$ cat config.mk
export PLATFORM = asap7
export DESIGN_NAME = ex_mem_stage_flat
export DESIGN_NICKNAME = d
export VERILOG_FILES = /design/src/rtl/ex_mem_stage_if.sv /design/src/rtl/ex_mem_stage.sv /design/src/flat_wrapper.sv
export SDC_FILE = /design/constraint.sdc
export NUM_CORES = 1
export LEC_CHECK = 0
export BUFFER_PORTS_ARGS = -buffer_cell BUFx2_ASAP7_75t_R
export CORE_ASPECT_RATIO = 1.1
export CORE_UTILIZATION = 65
export CORNER = WC
export CTS_CLUSTER_SIZE = 24
export DETAILED_ROUTE_END_ITERATION = 8
export PLACE_DENSITY = 0.88
export SETUP_SLACK_MARGIN = 2.0
export SYNTH_ARGS = -nofsm -noshare
export SYNTH_HDL_FRONTEND = slang
export SYNTH_SLANG_ARGS = --single-unit
$ cat constraint.sdc
# times in ps, capacitances in fF
create_clock -name clk -period 1910 [get_ports clk]
set_clock_uncertainty 5 [all_clocks]
set_input_delay 95.5 -clock clk [delete_from_list [all_inputs] [get_ports clk]]
set_output_delay 95.5 -clock clk [all_outputs]
set_load 5 [all_outputs]
$ cat src/rtl/ex_mem_stage_if.sv
// ID/EX -> EX/MEM stage bundle: decoded operands, MEM/WB forwarding path, registered EX/MEM outputs.
// Latency: n/a (wiring only).
// Backpressure: stall is driven by the stage and holds the upstream pipeline registers.
interface ex_mem_stage_if;
  logic [1:0]  id_wb;        // {RegWrite, MemtoReg}
  logic [1:0]  id_m;         // {MemRead, MemWrite}
  logic [3:0]  id_ex;        // {RegDst, ALUOp[1:0], ALUSrc}
  logic [31:0] id_r1;
  logic [31:0] id_r2;
  logic [31:0] id_imm;
  logic [4:0]  id_rs;
  logic [4:0]  id_rt;
  logic [4:0]  id_rd;
  logic        wb_regwrite;
  logic [4:0]  wb_rd;
  logic [31:0] wb_data;
  logic [1:0]  ex_wb;
  logic [1:0]  ex_m;
  logic [31:0] ex_alu;
  logic [31:0] ex_sdata;
  logic [4:0]  ex_dst;
  logic        stall;

  modport master (
    output id_wb, id_m, id_ex, id_r1, id_r2, id_imm, id_rs, id_rt, id_rd,
    output wb_regwrite, wb_rd, wb_data,
    input  ex_wb, ex_m, ex_alu, ex_sdata, ex_dst, stall
  );

  modport slave (
    input  id_wb, id_m, id_ex, id_r1, id_r2, id_imm, id_rs, id_rt, id_rd,
    input  wb_regwrite, wb_rd, wb_data,
    output ex_wb, ex_m, ex_alu, ex_sdata, ex_dst, stall
  );
endinterface

$ cat src/rtl/ex_mem_stage.sv
// Execute stage with operand forwarding, ALU and a 32-cycle shift-add multiplier feeding the EX/MEM register.
// Latency: 1 edge for single-cycle ops; mul result lands 34 edges after first presentation.
// Backpressure: stall (combinational) is high for 33 cycles per mul; EX/MEM takes bubbles meanwhile.
module ex_mem_stage (
  input  logic            clk,
  input  logic            rst,
  ex_mem_stage_if.slave   bus
);

  typedef enum logic [1:0] {
    S_IDLE = 2'd0,
    S_BUSY = 2'd1,
    S_DONE = 2'd2
  } state_t;

  localparam logic [5:0] FN_ADD = 6'h20;
  localparam logic [5:0] FN_SUB = 6'h22;
  localparam logic [5:0] FN_AND = 6'h24;
  localparam logic [5:0] FN_OR  = 6'h25;
  localparam logic [5:0] FN_SLT = 6'h2A;
  localparam logic [5:0] FN_MUL = 6'h18;

  state_t      state_q, state_d;
  logic [4:0]  cnt_q, cnt_d;
  logic [31:0] mcand_q, mcand_d;
  logic [31:0] mplier_q, mplier_d;
  logic [31:0] acc_q, acc_d;
  logic [1:0]  mwb_q, mwb_d;
  logic [1:0]  mm_q, mm_d;
  logic [4:0]  mdst_q, mdst_d;

  logic [1:0]  ex_wb_q, ex_wb_d;
  logic [1:0]  ex_m_q, ex_m_d;
  logic [31:0] ex_alu_q, ex_alu_d;
  logic [31:0] ex_sdata_q, ex_sdata_d;
  logic [4:0]  ex_dst_q, ex_dst_d;

  logic [1:0]  alu_op;
  logic [5:0]  funct;
  logic [31:0] fwd_a;
  logic [31:0] fwd_b;
  logic [31:0] alu_b;
  logic [31:0] alu_res;
  logic [4:0]  dst;
  logic        is_mul;
  logic        stall;

  // Forwarding muxes (EX/MEM beats MEM/WB, r0 never forwarded), operand select and ALU.
  always_comb begin
    alu_op = bus.id_ex[2:1];
    funct  = bus.id_imm[5:0];

    fwd_a = bus.id_r1;
    if (ex_wb_q[1] && (ex_dst_q != 5'd0) && (ex_dst_q == bus.id_rs)) begin
      fwd_a = ex_alu_q;
    end else if (bus.wb_regwrite && (bus.wb_rd != 5'd0) && (bus.wb_rd == bus.id_rs)) begin
      fwd_a = bus.wb_data;
    end

    fwd_b = bus.id_r2;
    if (ex_wb_q[1] && (ex_dst_q != 5'd0) && (ex_dst_q == bus.id_rt)) begin
      fwd_b = ex_alu_q;
    end else if (bus.wb_regwrite && (bus.wb_rd != 5'd0) && (bus.wb_rd == bus.id_rt)) begin
      fwd_b = bus.wb_data;
    end

    alu_b = bus.id_ex[0] ? bus.id_imm : fwd_b;
    dst   = bus.id_ex[3] ? bus.id_rd : bus.id_rt;

    alu_res = 32'd0;
    case (alu_op)
      2'b00: alu_res = fwd_a + alu_b;
      2'b01: alu_res = fwd_a - alu_b;
      2'b11: alu_res = fwd_a | alu_b;
      default: begin
        case (funct)
          FN_ADD:  alu_res = fwd_a + alu_b;
          FN_SUB:  alu_res = fwd_a - alu_b;
          FN_AND:  alu_res = fwd_a & alu_b;
          FN_OR:   alu_res = fwd_a | alu_b;
          FN_SLT:  alu_res = {31'd0, ($signed(fwd_a) < $signed(alu_b))};
          default: alu_res = 32'd0;  // mul is produced by the FSM, not here
        endcase
      end
    endcase

    is_mul = (alu_op == 2'b10) && (funct == FN_MUL);
  end

  // Multiplier FSM and next EX/MEM contents; bubbles while the multiplier owns the stage.
  always_comb begin
    state_d    = state_q;
    cnt_d      = cnt_q;
    mcand_d    = mcand_q;
    mplier_d   = mplier_q;
    acc_d      = acc_q;
    mwb_d      = mwb_q;
    mm_d       = mm_q;
    mdst_d     = mdst_q;
    stall      = 1'b0;
    ex_wb_d    = bus.id_wb;
    ex_m_d     = bus.id_m;
    ex_alu_d   = alu_res;
    ex_sdata_d = fwd_b;
    ex_dst_d   = dst;

    case (state_q)
      S_IDLE: begin
        if (is_mul) begin
          stall      = 1'b1;
          mcand_d    = fwd_a;
          mplier_d   = alu_b;
          acc_d      = 32'd0;
          cnt_d      = 5'd0;
          mwb_d      = bus.id_wb;
          mm_d       = bus.id_m;
          mdst_d     = dst;
          ex_wb_d    = 2'd0;
          ex_m_d     = 2'd0;
          ex_alu_d   = 32'd0;
          ex_sdata_d = 32'd0;
          ex_dst_d   = 5'd0;
          state_d    = S_BUSY;
        end
      end
      S_BUSY: begin
        stall      = 1'b1;
        ex_wb_d    = 2'd0;
        ex_m_d     = 2'd0;
        ex_alu_d   = 32'd0;
        ex_sdata_d = 32'd0;
        ex_dst_d   = 5'd0;
        if (mplier_q[0]) begin
          acc_d = acc_q + mcand_q;
        end
        mcand_d  = {mcand_q[30:0], 1'b0};
        mplier_d = {1'b0, mplier_q[31:1]};
        cnt_d    = cnt_q + 5'd1;
        if (cnt_q == 5'd31) begin
          state_d = S_DONE;
        end
      end
      S_DONE: begin
        // Input is ignored here: the mul still sitting on the bus is the one being retired.
        ex_wb_d    = mwb_q;
        ex_m_d     = mm_q;
        ex_alu_d   = acc_q;
        ex_sdata_d = 32'd0;
        ex_dst_d   = mdst_q;
        state_d    = S_IDLE;
      end
      default: begin
        state_d = S_IDLE;
      end
    endcase
  end

  // State and EX/MEM registers; reset wins over everything, aborting any mul in flight.
  always_ff @(posedge clk) begin
    if (rst) begin
      state_q    <= S_IDLE;
      cnt_q      <= 5'd0;
      mcand_q    <= 32'd0;
      mplier_q   <= 32'd0;
      acc_q      <= 32'd0;
      mwb_q      <= 2'd0;
      mm_q       <= 2'd0;
      mdst_q     <= 5'd0;
      ex_wb_q    <= 2'd0;
      ex_m_q     <= 2'd0;
      ex_alu_q   <= 32'd0;
      ex_sdata_q <= 32'd0;
      ex_dst_q   <= 5'd0;
    end else begin
      state_q    <= state_d;
      cnt_q      <= cnt_d;
      mcand_q    <= mcand_d;
      mplier_q   <= mplier_d;
      acc_q      <= acc_d;
      mwb_q      <= mwb_d;
      mm_q       <= mm_d;
      mdst_q     <= mdst_d;
      ex_wb_q    <= ex_wb_d;
      ex_m_q     <= ex_m_d;
      ex_alu_q   <= ex_alu_d;
      ex_sdata_q <= ex_sdata_d;
      ex_dst_q   <= ex_dst_d;
    end
  end

  assign bus.ex_wb    = ex_wb_q;
  assign bus.ex_m     = ex_m_q;
  assign bus.ex_alu   = ex_alu_q;
  assign bus.ex_sdata = ex_sdata_q;
  assign bus.ex_dst   = ex_dst_q;
  assign bus.stall    = stall;

endmodule

$ cat src/flat_wrapper.sv
// flat-port wrapper written by rule: the top's interface ports become plain ports
module ex_mem_stage_flat 
  (clk, rst, bus_id_wb, bus_id_m, bus_id_ex, bus_id_r1, bus_id_r2, bus_id_imm, bus_id_rs, bus_id_rt, bus_id_rd, bus_wb_regwrite, bus_wb_rd, bus_wb_data, bus_ex_wb, bus_ex_m, bus_ex_alu, bus_ex_sdata, bus_ex_dst, bus_stall);
  ex_mem_stage_if bus_i ();
  input  logic clk;
  input  logic rst;
  input wire logic [$bits(bus_i.id_wb)-1:0] bus_id_wb;
  input wire logic [$bits(bus_i.id_m)-1:0] bus_id_m;
  input wire logic [$bits(bus_i.id_ex)-1:0] bus_id_ex;
  input wire logic [$bits(bus_i.id_r1)-1:0] bus_id_r1;
  input wire logic [$bits(bus_i.id_r2)-1:0] bus_id_r2;
  input wire logic [$bits(bus_i.id_imm)-1:0] bus_id_imm;
  input wire logic [$bits(bus_i.id_rs)-1:0] bus_id_rs;
  input wire logic [$bits(bus_i.id_rt)-1:0] bus_id_rt;
  input wire logic [$bits(bus_i.id_rd)-1:0] bus_id_rd;
  input wire logic [$bits(bus_i.wb_regwrite)-1:0] bus_wb_regwrite;
  input wire logic [$bits(bus_i.wb_rd)-1:0] bus_wb_rd;
  input wire logic [$bits(bus_i.wb_data)-1:0] bus_wb_data;
  output wire logic [$bits(bus_i.ex_wb)-1:0] bus_ex_wb;
  output wire logic [$bits(bus_i.ex_m)-1:0] bus_ex_m;
  output wire logic [$bits(bus_i.ex_alu)-1:0] bus_ex_alu;
  output wire logic [$bits(bus_i.ex_sdata)-1:0] bus_ex_sdata;
  output wire logic [$bits(bus_i.ex_dst)-1:0] bus_ex_dst;
  output wire logic [$bits(bus_i.stall)-1:0] bus_stall;
  assign bus_i.id_wb = bus_id_wb;
  assign bus_i.id_m = bus_id_m;
  assign bus_i.id_ex = bus_id_ex;
  assign bus_i.id_r1 = bus_id_r1;
  assign bus_i.id_r2 = bus_id_r2;
  assign bus_i.id_imm = bus_id_imm;
  assign bus_i.id_rs = bus_id_rs;
  assign bus_i.id_rt = bus_id_rt;
  assign bus_i.id_rd = bus_id_rd;
  assign bus_i.wb_regwrite = bus_wb_regwrite;
  assign bus_i.wb_rd = bus_wb_rd;
  assign bus_i.wb_data = bus_wb_data;
  assign bus_ex_wb = bus_i.ex_wb;
  assign bus_ex_m = bus_i.ex_m;
  assign bus_ex_alu = bus_i.ex_alu;
  assign bus_ex_sdata = bus_i.ex_sdata;
  assign bus_ex_dst = bus_i.ex_dst;
  assign bus_stall = bus_i.stall;
  ex_mem_stage u_core (.clk(clk), .rst(rst), .bus(bus_i));
endmodule
$ cat asap7_excerpts/config.mk
# Some lines of asap7/config.mk
# The design's config.mk overrides what is set with ?=.
export DONT_USE_CELLS          = *x1p*_ASAP7* *xp*_ASAP7*
export DONT_USE_CELLS          += SDF* ICG*
export IO_PLACER_H             ?= M4
export IO_PLACER_V             ?= M5
export PLACE_DENSITY ?= 0.60
export MIN_ROUTING_LAYER       ?= M2
export MIN_CLK_ROUTING_LAYER   ?= M4
export MAX_ROUTING_LAYER       ?= M7
$ cat asap7_excerpts/tech.lef
# Some lines of asap7/lef/asap7_tech_1x_201209.lef
LAYER M2
  TYPE ROUTING ;
  DIRECTION HORIZONTAL ;
  WIDTH 0.018 ;
  PITCH 0.045 0.036 ;
END M2
LAYER M3
  TYPE ROUTING ;
  DIRECTION VERTICAL ;
  PITCH 0.036 ;
  WIDTH 0.018 ;
END M3
LAYER M4
  TYPE ROUTING ;
  DIRECTION HORIZONTAL ;
  PITCH 0.048 ;
  WIDTH 0.024 ;
END M4
LAYER M5
  TYPE ROUTING ;
  DIRECTION VERTICAL ;
  PITCH 0.048 ;
  WIDTH 0.024 ;
END M5
LAYER M6
  TYPE ROUTING ;
  DIRECTION HORIZONTAL ;
  PITCH 0.064 ;
  WIDTH 0.032 ;
END M6
LAYER M7
  TYPE ROUTING ;
  DIRECTION VERTICAL ;
  PITCH 0.064 ;
  WIDTH 0.032 ;
  TYPE ROUTING ;
  DIRECTION VERTICAL ;
END M7
# Some lines of asap7/lef/asap7sc7p5t_28_R_1x_220121a.lef
SITE asap7sc7p5t
  CLASS CORE ;
  SIZE 0.054 BY 0.270 ;
END asap7sc7p5t
$ cat asap7_excerpts/setRC.tcl
# Some lines of asap7/setRC.tcl
# kohm/um and fF/um, for estimates until the routed wires are extracted.
set_layer_rc -layer M2 -resistance 4.62311E-02 -capacitance 1.84542E-01
set_layer_rc -layer M3 -resistance 3.63251E-02 -capacitance 1.53955E-01
set_layer_rc -layer M4 -resistance 2.03083E-02 -capacitance 1.89434E-01
set_layer_rc -layer M5 -resistance 1.93005E-02 -capacitance 1.71593E-01
set_layer_rc -layer M6 -resistance 1.18619E-02 -capacitance 1.76146E-01
set_layer_rc -layer M7 -resistance 1.25311E-02 -capacitance 1.47030E-01
set_wire_rc -signal -resistance 3.23151E-02 -capacitance 1.73323E-01
set_wire_rc -clock -resistance 5.13971E-02 -capacitance 1.44549E-01
$ cat asap7_excerpts/cells.lib
/* Excerpt of the cell library that the flow read, with its values unchanged. Cells: for some kinds
   of gate, the type with the most instances after synthesis of the first run. It also covers part
   of the worst setup path after layout of the first run. Delay tables are given for some arcs of
   that path, cut to the rows and columns near its slews and loads. Of an arc's conditions, only
   those that set its delay on the path are kept. Units and nominal conditions, the same in each
   file, are given once. Everything else is left out. */
/* asap7/lib/NLDM/asap7sc7p5t_AO_RVT_SS_nldm_211120.lib.gz */
library (asap7sc7p5t_AO_RVT_SS_nldm_211120) {
  delay_model : table_lookup;
  capacitive_load_unit (1,ff);
  leakage_power_unit : "1pW";
  time_unit : "1ps";
  voltage_unit : "1V";
  input_threshold_pct_fall : 50;
  input_threshold_pct_rise : 50;
  nom_temperature : 100;
  nom_voltage : 0.63;
  output_threshold_pct_fall : 50;
  output_threshold_pct_rise : 50;
  slew_lower_threshold_pct_fall : 10;
  slew_lower_threshold_pct_rise : 10;
  slew_upper_threshold_pct_fall : 90;
  slew_upper_threshold_pct_rise : 90;
  operating_conditions (PVT_0P63V_100C) {
    process : 1;
    temperature : 100;
    voltage : 0.63;
  }
  lu_table_template (delay_template_7x7_x1) {
    variable_1 : input_net_transition;
    variable_2 : total_output_net_capacitance;
  }
  cell (AO211x2_ASAP7_75t_R) {
    area : 0.23328;
    pin (Y) {
      direction : output;
      function : "(A1 * A2) + (B) + (C)";
      timing () {
        related_pin : "A1";
        timing_sense : positive_unate;
        timing_type : combinational;
        cell_rise (delay_template_7x7_x1) {
          index_1 ("80, 160");
          index_2 ("1.44, 2.88");
          values ( \
            "62.4049, 68.6283", \
            "81.0382, 87.5322" \
          );
        }
      }
    }
    pin (A1) {
      direction : input;
      capacitance : 0.843544;
      rise_capacitance : 0.834482;
      fall_capacitance : 0.843544;
    }
    pin (A2) {
      direction : input;
      capacitance : 0.793978;
      rise_capacitance : 0.789468;
      fall_capacitance : 0.793978;
    }
    pin (B) {
      direction : input;
      capacitance : 0.768002;
      rise_capacitance : 0.759513;
      fall_capacitance : 0.768002;
    }
    pin (C) {
      direction : input;
      capacitance : 0.807729;
      rise_capacitance : 0.807729;
      fall_capacitance : 0.805662;
    }
  }
  cell (AO21x1_ASAP7_75t_R) {
    area : 0.08748;
    leakage_power () {
      value : 1595.57;
    }
    pin (Y) {
      direction : output;
      function : "(A1 * A2) + (B)";
    }
    pin (A1) {
      direction : input;
      capacitance : 0.514506;
      rise_capacitance : 0.514506;
      fall_capacitance : 0.50706;
    }
    pin (A2) {
      direction : input;
      capacitance : 0.528252;
      rise_capacitance : 0.528014;
      fall_capacitance : 0.528252;
    }
    pin (B) {
      direction : input;
      capacitance : 0.529141;
      rise_capacitance : 0.525341;
      fall_capacitance : 0.529141;
    }
  }
}
/* asap7/lib/NLDM/asap7sc7p5t_INVBUF_RVT_SS_nldm_220122.lib.gz */
library (asap7sc7p5t_INVBUF_RVT_SS_nldm_211120) {
  lu_table_template (delay_template_7x7_x1) {
    variable_1 : input_net_transition;
    variable_2 : total_output_net_capacitance;
  }
  cell (BUFx2_ASAP7_75t_R) {
    area : 0.0729;
    leakage_power () {
      value : 1885.9;
    }
    pin (Y) {
      direction : output;
      function : "A";
      timing () {
        related_pin : "A";
        timing_sense : positive_unate;
        timing_type : combinational;
        cell_rise (delay_template_7x7_x1) {
          index_1 ("40, 80");
          index_2 ("11.52, 23.04, 46.08");
          values ( \
            "70.2806, 107.291, 181.112", \
            "80.8792, 117.768, 191.583" \
          );
        }
      }
    }
    pin (A) {
      direction : input;
      capacitance : 0.5065;
      rise_capacitance : 0.5065;
      fall_capacitance : 0.506375;
    }
  }
  cell (INVx1_ASAP7_75t_R) {
    area : 0.04374;
    leakage_power () {
      value : 707.158;
    }
    pin (Y) {
      direction : output;
      function : "!A";
    }
    pin (A) {
      direction : input;
      capacitance : 0.578766;
      rise_capacitance : 0.578766;
      fall_capacitance : 0.578112;
    }
  }
}
/* asap7/lib/NLDM/asap7sc7p5t_OA_RVT_SS_nldm_211120.lib.gz */
library (asap7sc7p5t_OA_RVT_SS_nldm_211120) {
  lu_table_template (delay_template_7x7_x1) {
    variable_1 : input_net_transition;
    variable_2 : total_output_net_capacitance;
  }
  cell (OA211x2_ASAP7_75t_R) {
    area : 0.11664;
    pin (Y) {
      direction : output;
      function : "(A1 * B * C) + (A2 * B * C)";
      timing () {
        related_pin : "A2";
        timing_sense : positive_unate;
        timing_type : combinational;
        cell_fall (delay_template_7x7_x1) {
          index_1 ("20, 40, 80, 160");
          index_2 ("1.44, 2.88");
          values ( \
            "52.4528, 58.554", \
            "58.2497, 64.3504", \
            "70.5449, 76.6304", \
            "88.66, 95.2225" \
          );
        }
      }
    }
    pin (A1) {
      direction : input;
      capacitance : 0.452518;
      rise_capacitance : 0.450054;
      fall_capacitance : 0.452518;
    }
    pin (A2) {
      direction : input;
      capacitance : 0.481403;
      rise_capacitance : 0.481403;
      fall_capacitance : 0.480953;
    }
    pin (B) {
      direction : input;
      capacitance : 0.364942;
      rise_capacitance : 0.364942;
      fall_capacitance : 0.359935;
    }
    pin (C) {
      direction : input;
      capacitance : 0.375156;
      rise_capacitance : 0.375156;
      fall_capacitance : 0.368269;
    }
  }
}
/* asap7/lib/NLDM/asap7sc7p5t_SEQ_RVT_SS_nldm_220123.lib */
library (asap7sc7p5t_SEQ_RVT_SS_nldm_220123) {
  cell (DFFHQNx1_ASAP7_75t_R) {
    area : 0.2916;
    leakage_power () {
      value : 3148.24;
    }
    pin (QN) {
      direction : output;
      function : "IQN";
    }
    pin (CLK) {
      direction : input;
      capacitance : 0.446638;
      rise_capacitance : 0.446567;
      fall_capacitance : 0.446638;
    }
    pin (D) {
      direction : input;
      capacitance : 0.524726;
      rise_capacitance : 0.524726;
      fall_capacitance : 0.518657;
    }
    ff (IQN,IQNN) {
      clocked_on : "CLK";
      next_state : "!D";
    }
  }
}
/* asap7/lib/NLDM/asap7sc7p5t_SIMPLE_RVT_SS_nldm_211120.lib.gz */
library (asap7sc7p5t_SIMPLE_RVT_SS_nldm_211120) {
  lu_table_template (delay_template_7x7_x1) {
    variable_1 : input_net_transition;
    variable_2 : total_output_net_capacitance;
  }
  cell (AND5x1_ASAP7_75t_R) {
    area : 0.11664;
    pin (Y) {
      direction : output;
      function : "(A * B * C * D * E)";
      timing () {
        related_pin : "A";
        timing_sense : positive_unate;
        timing_type : combinational;
        cell_rise (delay_template_7x7_x1) {
          index_1 ("80, 160, 320");
          index_2 ("5.76, 11.52");
          values ( \
            "103.052, 140.857", \
            "117.388, 156.116", \
            "138.902, 177.246" \
          );
        }
      }
    }
    pin (A) {
      direction : input;
      capacitance : 0.481024;
      rise_capacitance : 0.479277;
      fall_capacitance : 0.481024;
    }
    pin (B) {
      direction : input;
      capacitance : 0.433086;
      rise_capacitance : 0.433086;
      fall_capacitance : 0.423627;
    }
    pin (C) {
      direction : input;
      capacitance : 0.431762;
      rise_capacitance : 0.431762;
      fall_capacitance : 0.420615;
    }
    pin (D) {
      direction : input;
      capacitance : 0.431474;
      rise_capacitance : 0.431474;
      fall_capacitance : 0.420947;
    }
    pin (E) {
      direction : input;
      capacitance : 0.469494;
      rise_capacitance : 0.469494;
      fall_capacitance : 0.456673;
    }
  }
  cell (MAJx2_ASAP7_75t_R) {
    area : 0.13122;
    pin (Y) {
      direction : output;
      function : "(A * B) + (A * C) + (B * C)";
      timing () {
        related_pin : "C";
        timing_sense : positive_unate;
        timing_type : combinational;
        when : "(!A * B)";
        cell_fall (delay_template_7x7_x1) {
          index_1 ("20, 40, 80");
          index_2 ("1.44, 2.88, 5.76");
          values ( \
            "45.5792, 51.0205, 59.9099", \
            "50.9122, 56.3438, 65.2047", \
            "59.708, 65.3224, 74.3325" \
          );
        }
      }
    }
    pin (A) {
      direction : input;
      capacitance : 0.55588;
      rise_capacitance : 0.555594;
      fall_capacitance : 0.55588;
    }
    pin (B) {
      direction : input;
      capacitance : 1.04623;
      rise_capacitance : 1.03783;
      fall_capacitance : 1.04623;
    }
    pin (C) {
      direction : input;
      capacitance : 0.882621;
      rise_capacitance : 0.882621;
      fall_capacitance : 0.880914;
    }
  }
  cell (NAND2x1_ASAP7_75t_R) {
    area : 0.08748;
    leakage_power () {
      value : 1019.9;
    }
    pin (Y) {
      direction : output;
      function : "(!A) + (!B)";
      timing () {
        related_pin : "A";
        timing_sense : negative_unate;
        timing_type : combinational;
        cell_rise (delay_template_7x7_x1) {
          index_1 ("80, 160");
          index_2 ("0.72, 1.44");
          values ( \
            "36.5192, 44.0199", \
            "49.6106, 59.9014" \
          );
        }
      }
    }
    pin (A) {
      direction : input;
      capacitance : 0.924899;
      rise_capacitance : 0.924899;
      fall_capacitance : 0.89242;
    }
    pin (B) {
      direction : input;
      capacitance : 0.924444;
      rise_capacitance : 0.924352;
      fall_capacitance : 0.924444;
    }
  }
}
# --- Word-level counts from Yosys, hierarchy flattened ---
# Index checks and enable logic that the tools add are counted.
totals:
  inputBits: 159
  register_bits: 185
  out_inout_bits: 74
  elab_cells: 88
op_classes:
  mux: 32
  n_reduce_logical: 17
  add_sub_neg: 4
  order_cmp: 1
  n_eq_ne: 19
  bitwise: 2
op_table:
  columns: ["cell", "count"]
  rows:
  - ["$mux W32", 11]
  - ["$pmux W32 S2", 4]
  - ["$pmux W32 S3", 2]
  - ["$pmux W32 S5", 1]
  - ["$add A32 B32 Y32", 2]
  - ["$and A32 B32 Y32", 1]
  - ["$lt A32 B32 Y1", 1]
  - ["$or A32 B32 Y32", 1]
  - ["$sub A32 B32 Y32", 1]
  - ["$eq A6 B6 Y1 const B", 5]
  - ["$eq A5 B5 Y1", 4]
  - ["$mux W5", 3]
  - ["$pmux W5 S3", 1]
  - ["$pmux W2 S3", 2]
  - ["$pmux W5 S2", 1]
  - ["$reduce_bool A5 Y1", 2]
  - ["$mux W2", 4]
  - ["$logic_and A1 B1 Y1", 7]
  - ["$eq A2 B2 Y1 const B", 3]
  - ["$eq A6 B5 Y1 const B", 1]
  - ["$ne A2 B1 Y1 const B", 3]
  - ["$reduce_and A2 Y1", 3]
  - ["$add A5 B1 Y5 const B", 1]
  - ["$eq A5 B5 Y1 const B", 1]
  - ["8 further kinds", 10]

# --- Depth between registers and ports, before layout ---
# Gate-level depths: netlist of the first run.
logic_depth:
  depth_word: 11
  mapped_depth: 22
  depth_no_buf: 16

# --- Least setup slack after synthesis of the first run ---
# No wires, ideal clock.
synth_path:
  path_kind: "flip-flop to flip-flop"
  start: "register u_core.ex_dst_q[1] (netlist: u_core.bus.ex_dst[1])"
  end: "register u_core.ex_alu_q[31] (netlist: u_core.bus.ex_alu[31])"
  synth_period_minus_slack_ps: 1019.2
  t_required_ps: 1894.1
  stages_incl_launch_ff: 20
  setup_time_ps: 10.9
  slack_ps: 890.8
  path_buffers: 3
  arrival_time_ps: 1003.3
  cell_sequence: "DFFHQNx1 > XOR2x2 > AND5x2 > AND2x4 > BUFx3 > BUFx3 > OA31x2 > AND3x1 > MAJx2 > AO31x2 > AO21x1 > AO221x1 > BUFx3 > AOI21x1 > MAJx2 > OA22x2 > FAx1 > OA211x2 > AO21x1 > AO222x2"
synth_via:
  elab_chain_cells: 10
  word_cells_on_any_way: 17
  classes_between: "add/sub: 2; eq/ne: 2; mux: 7; bitwise: 2; reduce/logical: 4"
synth_rtl:
  columns: ["element", "line_no", "text"]
  rows:
  - ["from (decl)", "ex_mem_stage.sv:36", "logic [4:0] ex_dst_q, ex_dst_d;"]
  - ["from (signal assigned)", "ex_mem_stage.sv:187", "ex_dst_q <= ex_dst_d;"]
  - ["$reduce_bool A5 Y1", "ex_mem_stage.sv:54, ex_mem_stage.sv:61", null]
  - ["$logic_and A1 B1 Y1", "ex_mem_stage.sv:54, ex_mem_stage.sv:61", null]
  - ["$logic_and A1 B1 Y1", "ex_mem_stage.sv:61", "if (ex_wb_q[1] && (ex_dst_q != 5'd0) && (ex_dst_q == bus.id_rt)) begin"]
  - ["$mux W32", "ex_mem_stage.sv:61", null]
  - ["$mux W32", "ex_mem_stage.sv:67", "alu_b = bus.id_ex[0] ? bus.id_imm : fwd_b;"]
  - ["$sub A32 B32 Y32 (tied with other cells)", "ex_mem_stage.sv:73, ex_mem_stage.sv:78", null]
  - ["$pmux W32 S5", "ex_mem_stage.sv:76", "case (funct)"]
  - ["$pmux W32 S3 *", "ex_mem_stage.sv:71", "case (alu_op)"]
  - ["$mux W32", "ex_mem_stage.sv:109", "if (is_mul) begin"]
  - ["$pmux W32 S3 *", "ex_mem_stage.sv:107", "case (state_q)"]
  - ["to (signal assigned)", "ex_mem_stage.sv:185", "ex_alu_q <= ex_alu_d;"]
  - ["to (decl)", "ex_mem_stage.sv:34", "logic [31:0] ex_alu_q, ex_alu_d;"]
# Every way passes the cells marked *; elsewhere a longest branch is shown, timed or not.
# A chain may end at the register's enable or synchronous reset.

# --- Worst setup path after layout of the first run ---
layout_path:
  start: "register u_core.ex_dst_q[4] (netlist: u_core.bus.ex_dst[4])"
  end: "register u_core.ex_alu_q[31] (netlist: u_core.bus.ex_alu[31])"
# Same word-level chain as after synthesis.

# --- Cells and area after synthesis of the first run, for the excerpt's cell types ---
synth_cell_usage:
  columns: ["lib_cell", "count", "area_um2"]
  rows:
  - ["BUFx2", 197, 14.361]
  - ["DFFHQNx1", 185, 53.946]
  - ["INVx1", 183, 8.004]
  - ["AO21x1", 176, 15.396]
  - ["NAND2x1", 148, 12.947]
  - ["OA211x2", 105, 12.247]
  - ["MAJx2", 79, 10.366]
  - ["AND5x1", 7, 0.816]
  - ["AO211x2", 6, 1.400]
  - ["other types (44)", 1319, 165.556]
  - ["total", 2405, 295.041]

# --- Slew, load and delay along the final worst setup path of the first run ---
# With extracted wires. A load is pins plus wire; the timer also models wire resistance, so a delay can differ from the table's value at that load.
layout_path_start:
  path_kind: "flip-flop to flip-flop"
  launch_clk_at_ps: 121.7
layout_path_arcs:
  columns: ["lib_cell", "arc", "edges", "input_wire_delay_ps", "in_slew_ps", "load_fF", "cell_delay_ps"]
  rows:
  - ["DFFHQNx1", "CLK to QN", "rise to rise", 0.0, 22.8, 5.97, 117.8]
  - ["AND5x1", "A to Y", "rise to rise", 0.4, 102.6, 1.92, 81.6]
  - ["NOR2x1", "B to Y", "rise to fall", 0.3, 42.8, 0.76, 21.4]
  - ["BUFx5", "A to Y", "fall to fall", 0.1, 28.4, 42.49, 71.1]
  - ["NAND2x1", "A to Y", "fall to rise", 25.1, 132.5, 1.18, 51.1]
  - ["BUFx2", "A to Y", "rise to rise", 0.1, 54.9, 28.21, 120.5]
  - ["AO31x2", "A1 to Y", "rise to rise", 15.4, 226.7, 4.03, 79.6]
  - ["AO221x1", "A1 to Y", "rise to rise", 0.2, 40.6, 4.84, 78.0]
  - ["AO211x2", "A1 to Y", "rise to rise", 1.0, 83.3, 1.75, 64.4]
  - ["AO211x2", "A2 to Y", "rise to rise", 0.2, 24.3, 3.30, 50.6]
  - ["AO21x1", "A1 to Y", "rise to rise", 0.5, 34.0, 3.47, 49.7]
  - ["AO221x1", "B2 to Y", "rise to rise", 0.7, 57.3, 5.64, 79.5]
  - ["AOI21x1", "A1 to Y", "rise to fall", 1.1, 91.7, 1.08, 32.1]
  - ["MAJx2", "C to Y", "fall to fall", 0.1, 34.8, 1.11, 48.2]
  - ["OA22x2", "B2 to Y", "fall to fall", 0.1, 17.6, 1.73, 44.1]
  - ["FAx1", "A to SN", "fall to fall", 0.1, 21.1, 1.14, 75.0]
  - ["OA211x2", "A2 to Y", "fall to fall", 0.1, 62.5, 0.67, 61.9]
  - ["AO21x1", "B to Y", "fall to fall", 0.1, 20.6, 0.71, 34.9]
  - ["AO222x2", "C1 to Y", "fall to fall", 0.1, 15.5, 0.61, 59.3]
layout_capture:
  arrival_time_ps: 1388.3
  t_required_ps: 2013.8
  slack_ps: 625.5

==> impl_metrics.py, run 1 <==
metrics = {
    "min_path": {
        "holdCritPathClass": "input port to flop",
    },
    "floorplanning": {
        "die_h_microns": 24.34,
        "die_x_microns": 22.31,
        "ioPinCount": 233,
        "initial_core_util_pct": 65.81,
        "core_sq_um": 448.3,
        "rows": 82,
        "die_area_sq_um": 543.2,
    },
    "cts": {
        "cts.sinks": 185,
        "cts_tree": "built",
        "clockRootBuffer": "BUFx8",
        "clockBufferDepth": 2,
        "cts_setup_buffers": 0,
        "path_clk_slew_ps": 23,
        "cts_buffers": 17,
        "cts-htree-levels": 4,
        "clk_latency_ps": 122,
        "cts-hold-fix-buffers": 0,
        "postCtsResizedCells": 0,
    },
    "cells_and_area": {
        "diodes": 0,
        "area_growth_pct": 5.609,
        "fin_cells": 2639,
        "final_nets": 2624,
        "fin_area_sq_um": 311.6,
        "drive_gt1_share_pct": 42.10,
    },
    "detailed_routing": {
        "drc": 0,
        "wl_per_cell_microns": 3.135,
        "vias_per_cell": 9.517,
        "antenna_left": 0,
        "dr_total_vias": 25120,
        "dr.pass1.iters": 6,
        "drt-initial-drc-count": 773,
        "wl_mm": 8.272,
    },
    "yosys": {
        "ys_async_sr_fraction_pct": 0,
        "synth.most_common_cell": "BUFx2",
        "yosysWarnings": 1,
        "ys_seq_area_share_pct": 18.28,
        "synth_ff_type": "DFFHQNx1",
        "synth_area_sq_um": 295.0,
        "syn_inst": 2405,
        "synth_fp_nets": 2567,
        "synthTopCellsByCount": "BUFx2 (197), DFFHQNx1 (185), INVx1 (183)",
        "synth_area_leaders": "DFFHQNx1 (18%), AO21x1 (5.2%), BUFx2 (4.9%)",
        "synth_top_cell_by_area": "DFFHQNx1",
        "yosysUniqueCellTypes": 53,
        "yosysTopAreaCellShare_pct": 18.28,
        "syn_area_per_cell_sq_um": 0.1227,
        "synth-seq-cells": 185,
    },
    "outcome": {
        "run_status": "finished clean",
    },
    "setup_path": {
        "critical_path_arrival_ps": 1388,
        "setup.worst_path.start_class": "flop",
        "cp_max_fo": 49,
        "crit_path_end_kind": "flop",
        "worstSetupPathType": "flop to flop",
        "cp.required_ps": 2014,
    },
    "placed_design": {
        "place_area_sq_um": 301.4,
        "io_buffers": 232,
        "dp_hpwl_mm": 6.370,
        "place.gp.congestion": 0.6961,
        "place_inst": 2604,
    },
    "sta": {
        "slew_violations": 0,
        "setup_violations": 0,
        "post-route-min-period_ps": 1284,
        "hold_viol": 0,
        "max_slew_margin_pct": 13.97,
        "setup_tns_ps": 0,
        "worstMarginPinSlew_ps": 275.3,
        "rsz0062_at_grt": "false",
        "fin_crit_sh_pct": 67.25,
        "fmax_mhz": 778.5,
    },
    "global_route": {
        "grt_use_total_pct": 17.76,
        "grt_pass1_wl_mm": 12.32,
        "grt_max_degree": 71,
        "grt.overflow.total": 0,
        "grt_pass1_vias": 22030,
    },
    "run": {
        "cap_viol_max_count": 0,
    },
    "power": {
        "p_total_uw": 331.9,
        "power_density_nw_per_um2": 1065,
        "total_leakage_power_nw": 3515,
        "ir_drop_mv": 0.8282,
    },
}
-- per-layer routing --
metal	GRT usage (%)	routed length, microns	up-vias
M2	39.69	2525	13210
M4	7.313	1543	324
M3	34.81	3870	2694
M5	4.592	299	20
M1	-	-	8867
M6	0.2047	22	6
M7	0.2283	11	-
-- layout make-up --
| type | count | area, sq um |
|---|---|---|
| Fill cell | 2022 | 136.7 |
| Multi-Input combinational cell | 1809 | 215.2 |
| Inverter | 183 | 8.019 |
| Sequential cell | 185 | 53.96 |
| Tap cell | 164 | 4.782 |
| Clock inverter | 12 | 3.383 |
| Clock buffer | 20 | 6.619 |
| Timing Repair Buffer | 266 | 19.62 |
-- cell families (layout without fill, tap and decap cells) --
kind of cell,count (synthesis),count (layout),share of synthesized area (%)
XOR/XNOR,136,136,7.408
adder cells (fa/ha/maj),82,82,3.721
buffers and inverters,411,481,8.776
AO/OA/AOI/OAI,879,879,39.25
flip-flops,185,185,18.28
AND/OR/NAND/NOR,712,712,22.56
-- critical path, cell delays in order, from the launching register on --
cell and delay [ps]:
DFFHQNx1 118, AND5x1 82, NOR2x1 21, BUFx5 71, NAND2x1 51, BUFx2 121
AO31x2 80, AO221x1 78, AO211x2 64, AO211x2 51, AO21x1 50, AO221x1 80
AOI21x1 32, MAJx2 48, OA22x2 44, FAx1 75, OA211x2 62, AO21x1 35
AO222x2 59
-- through the flow --
stage	utilization [%]	hold slack (ps)	worst slack (ps)
after detailed placement	67.22	77.13	661.7
final	69.50	6.416	625.5
after CTS	69.45	1.321	664.7
after global placement	67.22	77.90	688.7
after floorplan	-	73.22	890.8
after global routing	69.50	1.873	622.7
-- registers in the layout (all words and copies together) (netlist names), 5 cells and up --
signal / count
u_core.acc_q: 32
u_core.bus.ex_alu: 32
u_core.bus.ex_sdata: 32
u_core.mcand_q: 32
u_core.mplier_q: 32
u_core.bus.ex_dst: 5
u_core.cnt_q: 5
u_core.mdst_q: 5
-- final timing paths --
check | slack (ps) | startpoint | end | depth (start not counted)
setup / recovery | 626 | u_core.bus.ex_dst[4] | u_core.bus.ex_alu[31] | 18
hold / removal | 6 | bus_id_m[1] | u_core.bus.ex_m[1] | 2
setup reg to reg | 626 | u_core.bus.ex_dst[4] | u_core.bus.ex_alu[31] | 18
hold reg to reg | 75 | u_core.mdst_q[3] | u_core.bus.ex_dst[3] | 1
-- cells in the final DEF (no fill, tap or decap), types with 83 or more instances in the layout --
master      n
AND2x2    108
DFFHQNx1  184
OA211x2   105
NAND2x1   148
AO21x1    176
BUFx2     257
INVx1     182
OA21x2    126
OAI21x1    90
AND3x1    134
XNOR2x2    83
OR3x1     127
-- power breakdown --
group / switching, mW / total, mW / internal, mW
sequential: 0.00424 / 0.100 / 0.0957
clock: 0.0448 / 0.109 / 0.0636
combinational: 0.0676 / 0.123 / 0.0524
(Power assumes the default switching activity.)
==> run 2: changes to the inputs <==
Settings changed: ABC_AREA from default to 1, CORE_UTILIZATION 65 to 55, PLACE_DENSITY 0.88 to 0.8.
Clock period 1910 ps to 1070 ps, I/O delays scaled along.
==> run 2 against run 1 <==
Sequential power up 74%. Setup slack worse by 600 ps. Non-clock buffer count up 61. Clock power up 68%. Global-route usage down 1.7 points. Maximum frequency up 23%. Routed wire length down 2.1%. Die area up 10%. Critical endpoint unchanged. Cell count up 13%. Count of clock-buffer cells in the layout up 2. Combinational power up 83%.
==> impl_metrics.py, run 2 <==
metrics = {
    "yosys": {
        "synth_ff_type": "DFFHQNx1",
        "synth_fp_nets": 2747,
        "synth.most_common_cell": "INVx1",
        "ys_seq_area_share_pct": 19.47,
        "syn_area_per_cell_sq_um": 0.1072,
        "synth_area_sq_um": 277.1,
        "synth_top_cell_by_area": "DFFHQNx1",
        "ys_async_sr_fraction_pct": 0,
        "synthTopCellsByCount": "INVx1 (437), NOR2x1 (262), OAI21x1 (248)",
        "yosysWarnings": 1,
        "yosysTopAreaCellShare_pct": 19.47,
        "synth_area_leaders": "DFFHQNx1 (19%), OAI21x1 (10%), NOR2x1 (8.3%)",
        "synth-seq-cells": 185,
        "yosysUniqueCellTypes": 44,
        "syn_inst": 2585,
    },
    "floorplanning": {
        "die_h_microns": 25.54,
        "ioPinCount": 233,
        "rows": 86,
        "core_sq_um": 495.3,
        "initial_core_util_pct": 55.96,
        "die_area_sq_um": 597.7,
        "die_x_microns": 23.40,
    },
    "cts": {
        "clk_latency_ps": 123,
        "path_clk_slew_ps": 23,
        "cts-htree-levels": 4,
        "clockRootBuffer": "BUFx8",
        "cts_tree": "built",
        "clockBufferDepth": 2,
        "cts_buffers": 17,
        "cts.sinks": 185,
    },
    "cells_and_area": {
        "diodes": 0,
        "final_common_cell": "INVx1",
        "drive_gt1_share_pct": 31.37,
        "final_nets": 2954,
        "layout_common_cells": "INVx1 (431), BUFx2 (311), NOR2x1 (262), OAI21x1 (248), AND2x2 (238)",
        "fin_cells": 2977,
        "area_growth_pct": 9.575,
        "fillers": 2590,
    },
    "min_path": {
        "worstHoldStart": "bus_wb_data[27]",
        "holdPathStages": 5,
        "hold_path_end": "u_core.bus.ex_sdata[27]",
        "holdCritPathClass": "input port to flop",
    },
    "power": {
        "p_total_uw": 582.1,
        "total_leakage_power_nw": 3802,
        "ir_drop_mv": 1.575,
        "power_density_nw_per_um2": 1917,
    },
    "outcome": {
        "run_status": "finished clean",
    },
    "sta": {
        "hold_viol": 0,
        "setup_violations": 0,
        "fmax_mhz": 955.9,
        "fin_crit_sh_pct": 97.77,
        "worstMarginPinSlew_ps": 261.7,
        "slew_violations": 0,
        "max_slew_margin_pct": 18.20,
        "post-route-min-period_ps": 1046,
    },
    "detailed_routing": {
        "vias_per_cell": 7.878,
        "wl_per_cell_microns": 2.720,
        "drt-initial-drc-count": 496,
        "drc": 0,
        "wl_mm": 8.097,
        "dr.pass1.iters": 4,
        "antenna_left": 0,
        "dr_total_vias": 23450,
    },
    "setup_path": {
        "crit_path_end_kind": "flop",
        "cp.required_ps": 1155,
        "cpLargestDelayFamily": "simple AND/OR/NAND/NOR gates",
        "worstPathCellList": "XNOR2x2 > NOR2x2 > INVx1 > NOR3x2 > BUFx3 > NAND2x1 > OAI21x1 > AOI21x1 > XNOR2x2 > NAND2x1 > NOR2x1 > AND2x2 > NAND2x1 > AOI21x1 > OAI21x1 > OA21x2 > FAx1 > AND3x1 > AO221x1 > AO21x1 > NOR3x1 > OAI21x1",
        "critPathBufInv": 2,
        "setup.worst_path.start_class": "flop",
        "critPathMaxStageDelay_ps": 103,
        "r2r_start": "u_core.bus.ex_dst[1]",
        "cp_max_fo": 19,
        "critical_path_arrival_ps": 1132,
        "slowest_stage": "DFFHQNx1",
        "r2r_cells": 22,
        "ff2ff_setup_slack_ps": 24,
        "worstSetupPathType": "flop to flop",
        "timing.rr.end": "u_core.bus.ex_alu[31]",
    },
    "global_route": {
        "grt_max_degree": 75,
        "grt_use_total_pct": 16.08,
        "grt_pass1_vias": 21140,
        "grt_pass1_wl_mm": 11.89,
        "grt.overflow.total": 0,
    },
    "placed_design": {
        "io_buffers": 232,
        "dp_hpwl_mm": 6.624,
        "place_inst": 2897,
        "place.gp.congestion": 0.6646,
    },
    "run": {
        "cap_viol_max_count": 0,
    },
}
run 2: cell types whose count changed in the layout (fill, tap and decap cells not counted), moves of 54 or more:
cell / change
INVx1: +249
NOR2x1: +208
OAI21x1: +158
AOI21x1: +154
AND2x2: +130
AND3x1: -112
OR3x1: -104
OA211x2: -92
AOI211x1: -71
MAJx2: -69
NAND2x1: +61
AO31x2: -57
AO32x1: +57
BUFx2: +54
run 2: cell families (layout without fill, tap and decap cells):
| kind of cell | Yosys count | count (layout) | share of synthesized area, % |
|---|---|---|---|
| buffers and inverters | 590 | 810 | 11.34 |
| adder cells (fa/ha/maj) | 13 | 13 | 0.6944 |
| flip-flops | 185 | 185 | 19.47 |
| AND/OR/NAND/NOR | 815 | 815 | 27.01 |
| AO/OA/AOI/OAI | 852 | 852 | 33.95 |
| XOR/XNOR | 130 | 130 | 7.534 |
run 2: area by class of cell:
class,count,area (sq um),area share [%]
clock inverters,10,1.925,0.6338
multi-input cells,1810,191.8,63.16
inverters,451,20.09,6.616
repair buffers,327,24.45,8.052
well taps,172,5.016,1.652
flip-flops and latches,185,53.96,17.77
clock buffers,22,6.444,2.122
run 2: how the worst max path moves through the flow:
stage,startpoint,end,slack (ps),cells after the start
floorplan,u_core.bus.ex_dst[4],u_core.bus.ex_alu[31],115,24
global placement,bus_wb_rd[4],u_core.bus.ex_alu[31],54,23
detailed placement,u_core.bus.ex_dst[4],u_core.bus.ex_alu[31],33,22
CTS,u_core.bus.ex_dst[4],u_core.bus.ex_alu[31],25,22
global route,u_core.bus.ex_dst[4],u_core.bus.ex_alu[31],-0.2,23
finish,u_core.bus.ex_dst[1],u_core.bus.ex_alu[31],24,22
run 2: layer usage:
layer	wire, microns	vias to the layer above	GRT usage [%]	part of all wire, %
M4	1120	231	5.210	14
M7	0	-	0	0
M6	0	0	0	0
M2	2539	12400	33.35	31
M5	399	2	5.553	4.9
M3	4037	2035	33.95	50
M1	-	8781	-	-
run 2: report_power, final:
group          leakage, nW  switching (mW)  internal [mW]  total, mW
registers              489         0.00533          0.169      0.174
clock network          161          0.0759          0.107      0.183
logic                 3150           0.138         0.0837      0.225
total                 3800           0.219          0.359      0.582
run 2: tightest hold or removal path, stage by stage:
cell and delay [ps]:
BUFx2 23, INVx1 18, OAI21x1 16, OAI21x1 24
NOR2x1 16
run 2: what timing repair did:
action	4_1_cts	5_1_grt
setup endpoints to repair	0	1
endpoints found under the hold margin	29	0
hold buffers	30	0
setup buffers	0	18
gates resized for setup	0	5
run 2: metrics by stage:
stage | TNS, ps | hold WS, ps | util [%] | cell area (sq um) | worst slack [ps]
after floorplan | 0 | 63.68 | - | 277.1 | 114.8
after global placement | 0 | 87.80 | 58.89 | 291.7 | 54.19
after detailed placement | 0 | 88.44 | 58.89 | 291.7 | 32.88
after CTS | 0 | 0.3213 | 61.02 | 302.2 | 25.23
after global routing | -0.2471 | 1.555 | 61.31 | 303.7 | -0.2471
final | 0 | 3.244 | 61.31 | 303.7 | 23.91
==> run 3: changes to the inputs <==
Settings changed: CORE_UTILIZATION 55 to 65, PLACE_DENSITY 0.8 to 0.89.
Clock period 1070 ps to 1330 ps, I/O delays scaled along.
==> run 3 against run 2 <==
Register-to-register slack better by 130 ps. Sequential cell count unchanged. Setup slack better by 130 ps. Clock power down 19%. Critical path depth up 1. First-iteration DRC count up 1.8%. Cell count down 2.7%. Largest power group unchanged.
==> impl_metrics.py, run 3 (synthesis gave the netlist of run 2 again) <==
metrics = {
    "detailed_routing": {
        "drc": 0,
        "drt-initial-drc-count": 505,
        "wl_mm": 7.805,
        "vias_per_cell": 8.052,
        "dr_total_vias": 23320,
        "wl_per_cell_microns": 2.695,
        "dr.pass1.iters": 6,
        "antenna_left": 0,
    },
    "setup_path": {
        "crit_path_end_kind": "flop",
        "critical_path_arrival_ps": 1262,
        "cpLargestDelayFamily": "simple AND/OR/NAND/NOR gates",
        "cp.required_ps": 1413,
        "critPathBufInv": 4,
        "worstSetupPathType": "flop to flop",
        "critPathMaxStageDelay_ps": 107,
        "setup.worst_path.start_class": "flop",
        "slowest_stage": "DFFHQNx1",
        "r2r_cells": 23,
        "cp_max_fo": 20,
        "worstPathCellList": "AND2x2 > INVx2 > OAI21x1 > INVx2 > AND3x2 > INVx2 > BUFx3 > OA21x2 > AOI21x1 > XNOR2x2 > AND2x2 > NAND2x1 > NOR2x1 > NAND2x1 > AOI21x1 > OAI21x1 > OA21x2 > FAx1 > AND3x1 > AO221x1 > AO21x1 > NOR3x1 > OAI21x1",
        "path_depth": 23,
    },
    "cts": {
        "clk_latency_ps": 123,
        "clockBufferDepth": 2,
        "postCtsResizedCells": 0,
        "cts_tree": "built",
        "cts.sinks": 185,
        "path_clk_slew_ps": 23,
        "cts_buffers": 17,
        "clockRootBuffer": "BUFx8",
        "cts-htree-levels": 4,
    },
    "global_route": {
        "grt_pass1_vias": 21210,
        "grt_use_total_pct": 18.16,
        "grt_pass1_wl_mm": 11.67,
        "grt.overflow.total": 0,
        "grt_max_degree": 94,
    },
    "sta": {
        "fin_crit_sh_pct": 88.60,
        "setup_slack_ps": 151.6,
        "post-route-min-period_ps": 1178,
        "worstMarginPinSlew_ps": 300.2,
        "max_slew_margin_pct": 6.198,
        "setup_tns_ps": 0,
        "rsz0062_at_grt": "false",
        "slew_violations": 0,
        "fmax_mhz": 848.6,
        "setup_violations": 0,
        "hold_ws_ps": 6.910,
        "hold_viol": 0,
    },
    "floorplanning": {
        "ioPinCount": 233,
        "die_x_microns": 21.69,
        "die_h_microns": 23.66,
        "die_area_sq_um": 513.0,
        "rows": 79,
        "core_sq_um": 419.3,
        "initial_core_util_pct": 66.10,
    },
    "run": {
        "cap_viol_max_count": 0,
    },
    "cells_and_area": {
        "fin_area_sq_um": 298.8,
        "drive_gt1_share_pct": 29.62,
        "area_growth_pct": 7.823,
        "final_common_cell": "INVx1",
        "diodes": 0,
        "fillers": 2052,
        "final_nets": 2887,
        "layout_common_cells": "INVx1 (433), NOR2x1 (262), BUFx2 (252), OAI21x1 (248), AND2x2 (238)",
    },
    "placed_design": {
        "io_buffers": 232,
        "place_area_sq_um": 289.1,
        "place.gp.congestion": 0.6653,
        "pre_cts_ws_ps": 179.9,
        "dp_hpwl_mm": 6.291,
    },
    "outcome": {
        "run_status": "finished clean",
    },
    "power": {
        "power_density_nw_per_um2": 1559,
        "total_leakage_power_nw": 3718,
        "ir_drop_mv": 1.104,
    },
    "min_path": {
        "holdPathStages": 3,
        "holdCritPathClass": "input port to flop",
    },
}
==> run 3: per-stage QoR <==
stage | total power, mW | cells | utilization, %
6_report | 0.4660 | 2896 | 71.27
3_3_place_gp | 0.3154 | 2856 | 68.95
3_5_place_dp | 0.3177 | 2856 | 68.95
5_1_grt | 0.4756 | 2896 | 71.27
4_1_cts | 0.4630 | 2896 | 71.27
2_1_floorplan | 0.2867 | 2585 | -
==> run 3: metal layers <==
layer	wire, microns	vias to the layer above	global-route usage (%)	part of all wire, %
M3	3891	2195	38.45	50
M4	1218	247	5.763	16
M1	-	8646	-	-
M5	385	6	6.302	4.9
M2	2284	12220	37.54	29
M6	4	4	0	0.051
M7	20	-	0.4276	0.26
==> run 3: power breakdown <==
| part | switching [mW] | total [mW] | leakage [nW] | internal, mW |
|---|---|---|---|---|
| registers | 0.00420 | 0.140 | 489 | 0.136 |
| logic | 0.109 | 0.177 | 3070 | 0.0647 |
| clock network | 0.0674 | 0.149 | 162 | 0.0813 |
==> run 3: layout make-up <==
class,instances,area [sq um],share of cell area [%]
timing repair buffer,260,19.25,6.441
multi-input combinational,1810,191.8,64.18
tap,158,4.607,1.542
clock buffer,18,5.745,1.922
clock inverter,14,3.412,1.142
sequential,185,53.96,18.06
inverter,451,20.06,6.714
==> run 3: path summary, 6_finish.rpt <==
kind | slack (ps) | end | startpoint
max reg2reg | 152 | u_core.bus.ex_alu[31] | u_core.bus.ex_dst[4]
max | 152 | u_core.bus.ex_alu[31] | u_core.bus.ex_dst[4]
min reg2reg | 87 | u_core.bus.ex_alu[15] | u_core.acc_q[15]
min | 7 | u_core.acc_q[28] | rst
==> run 3: worst min-delay path, delay by kind of cell <==
kind | cells | cell delay, ps
buffers and inverters | 1 | 38
AOI/OAI and AO/OA | 1 | 12
and+or+nand+nor | 1 | 35
==> run 3: repair_timing <==
| action | in CTS | in global routing |
|---|---|---|
| setup buffers | 0 | 0 |
| hold buffers | 8 | 0 |
| endpoints found under the setup margin | 0 | 0 |
| endpoints found under the hold margin | 8 | 0 |
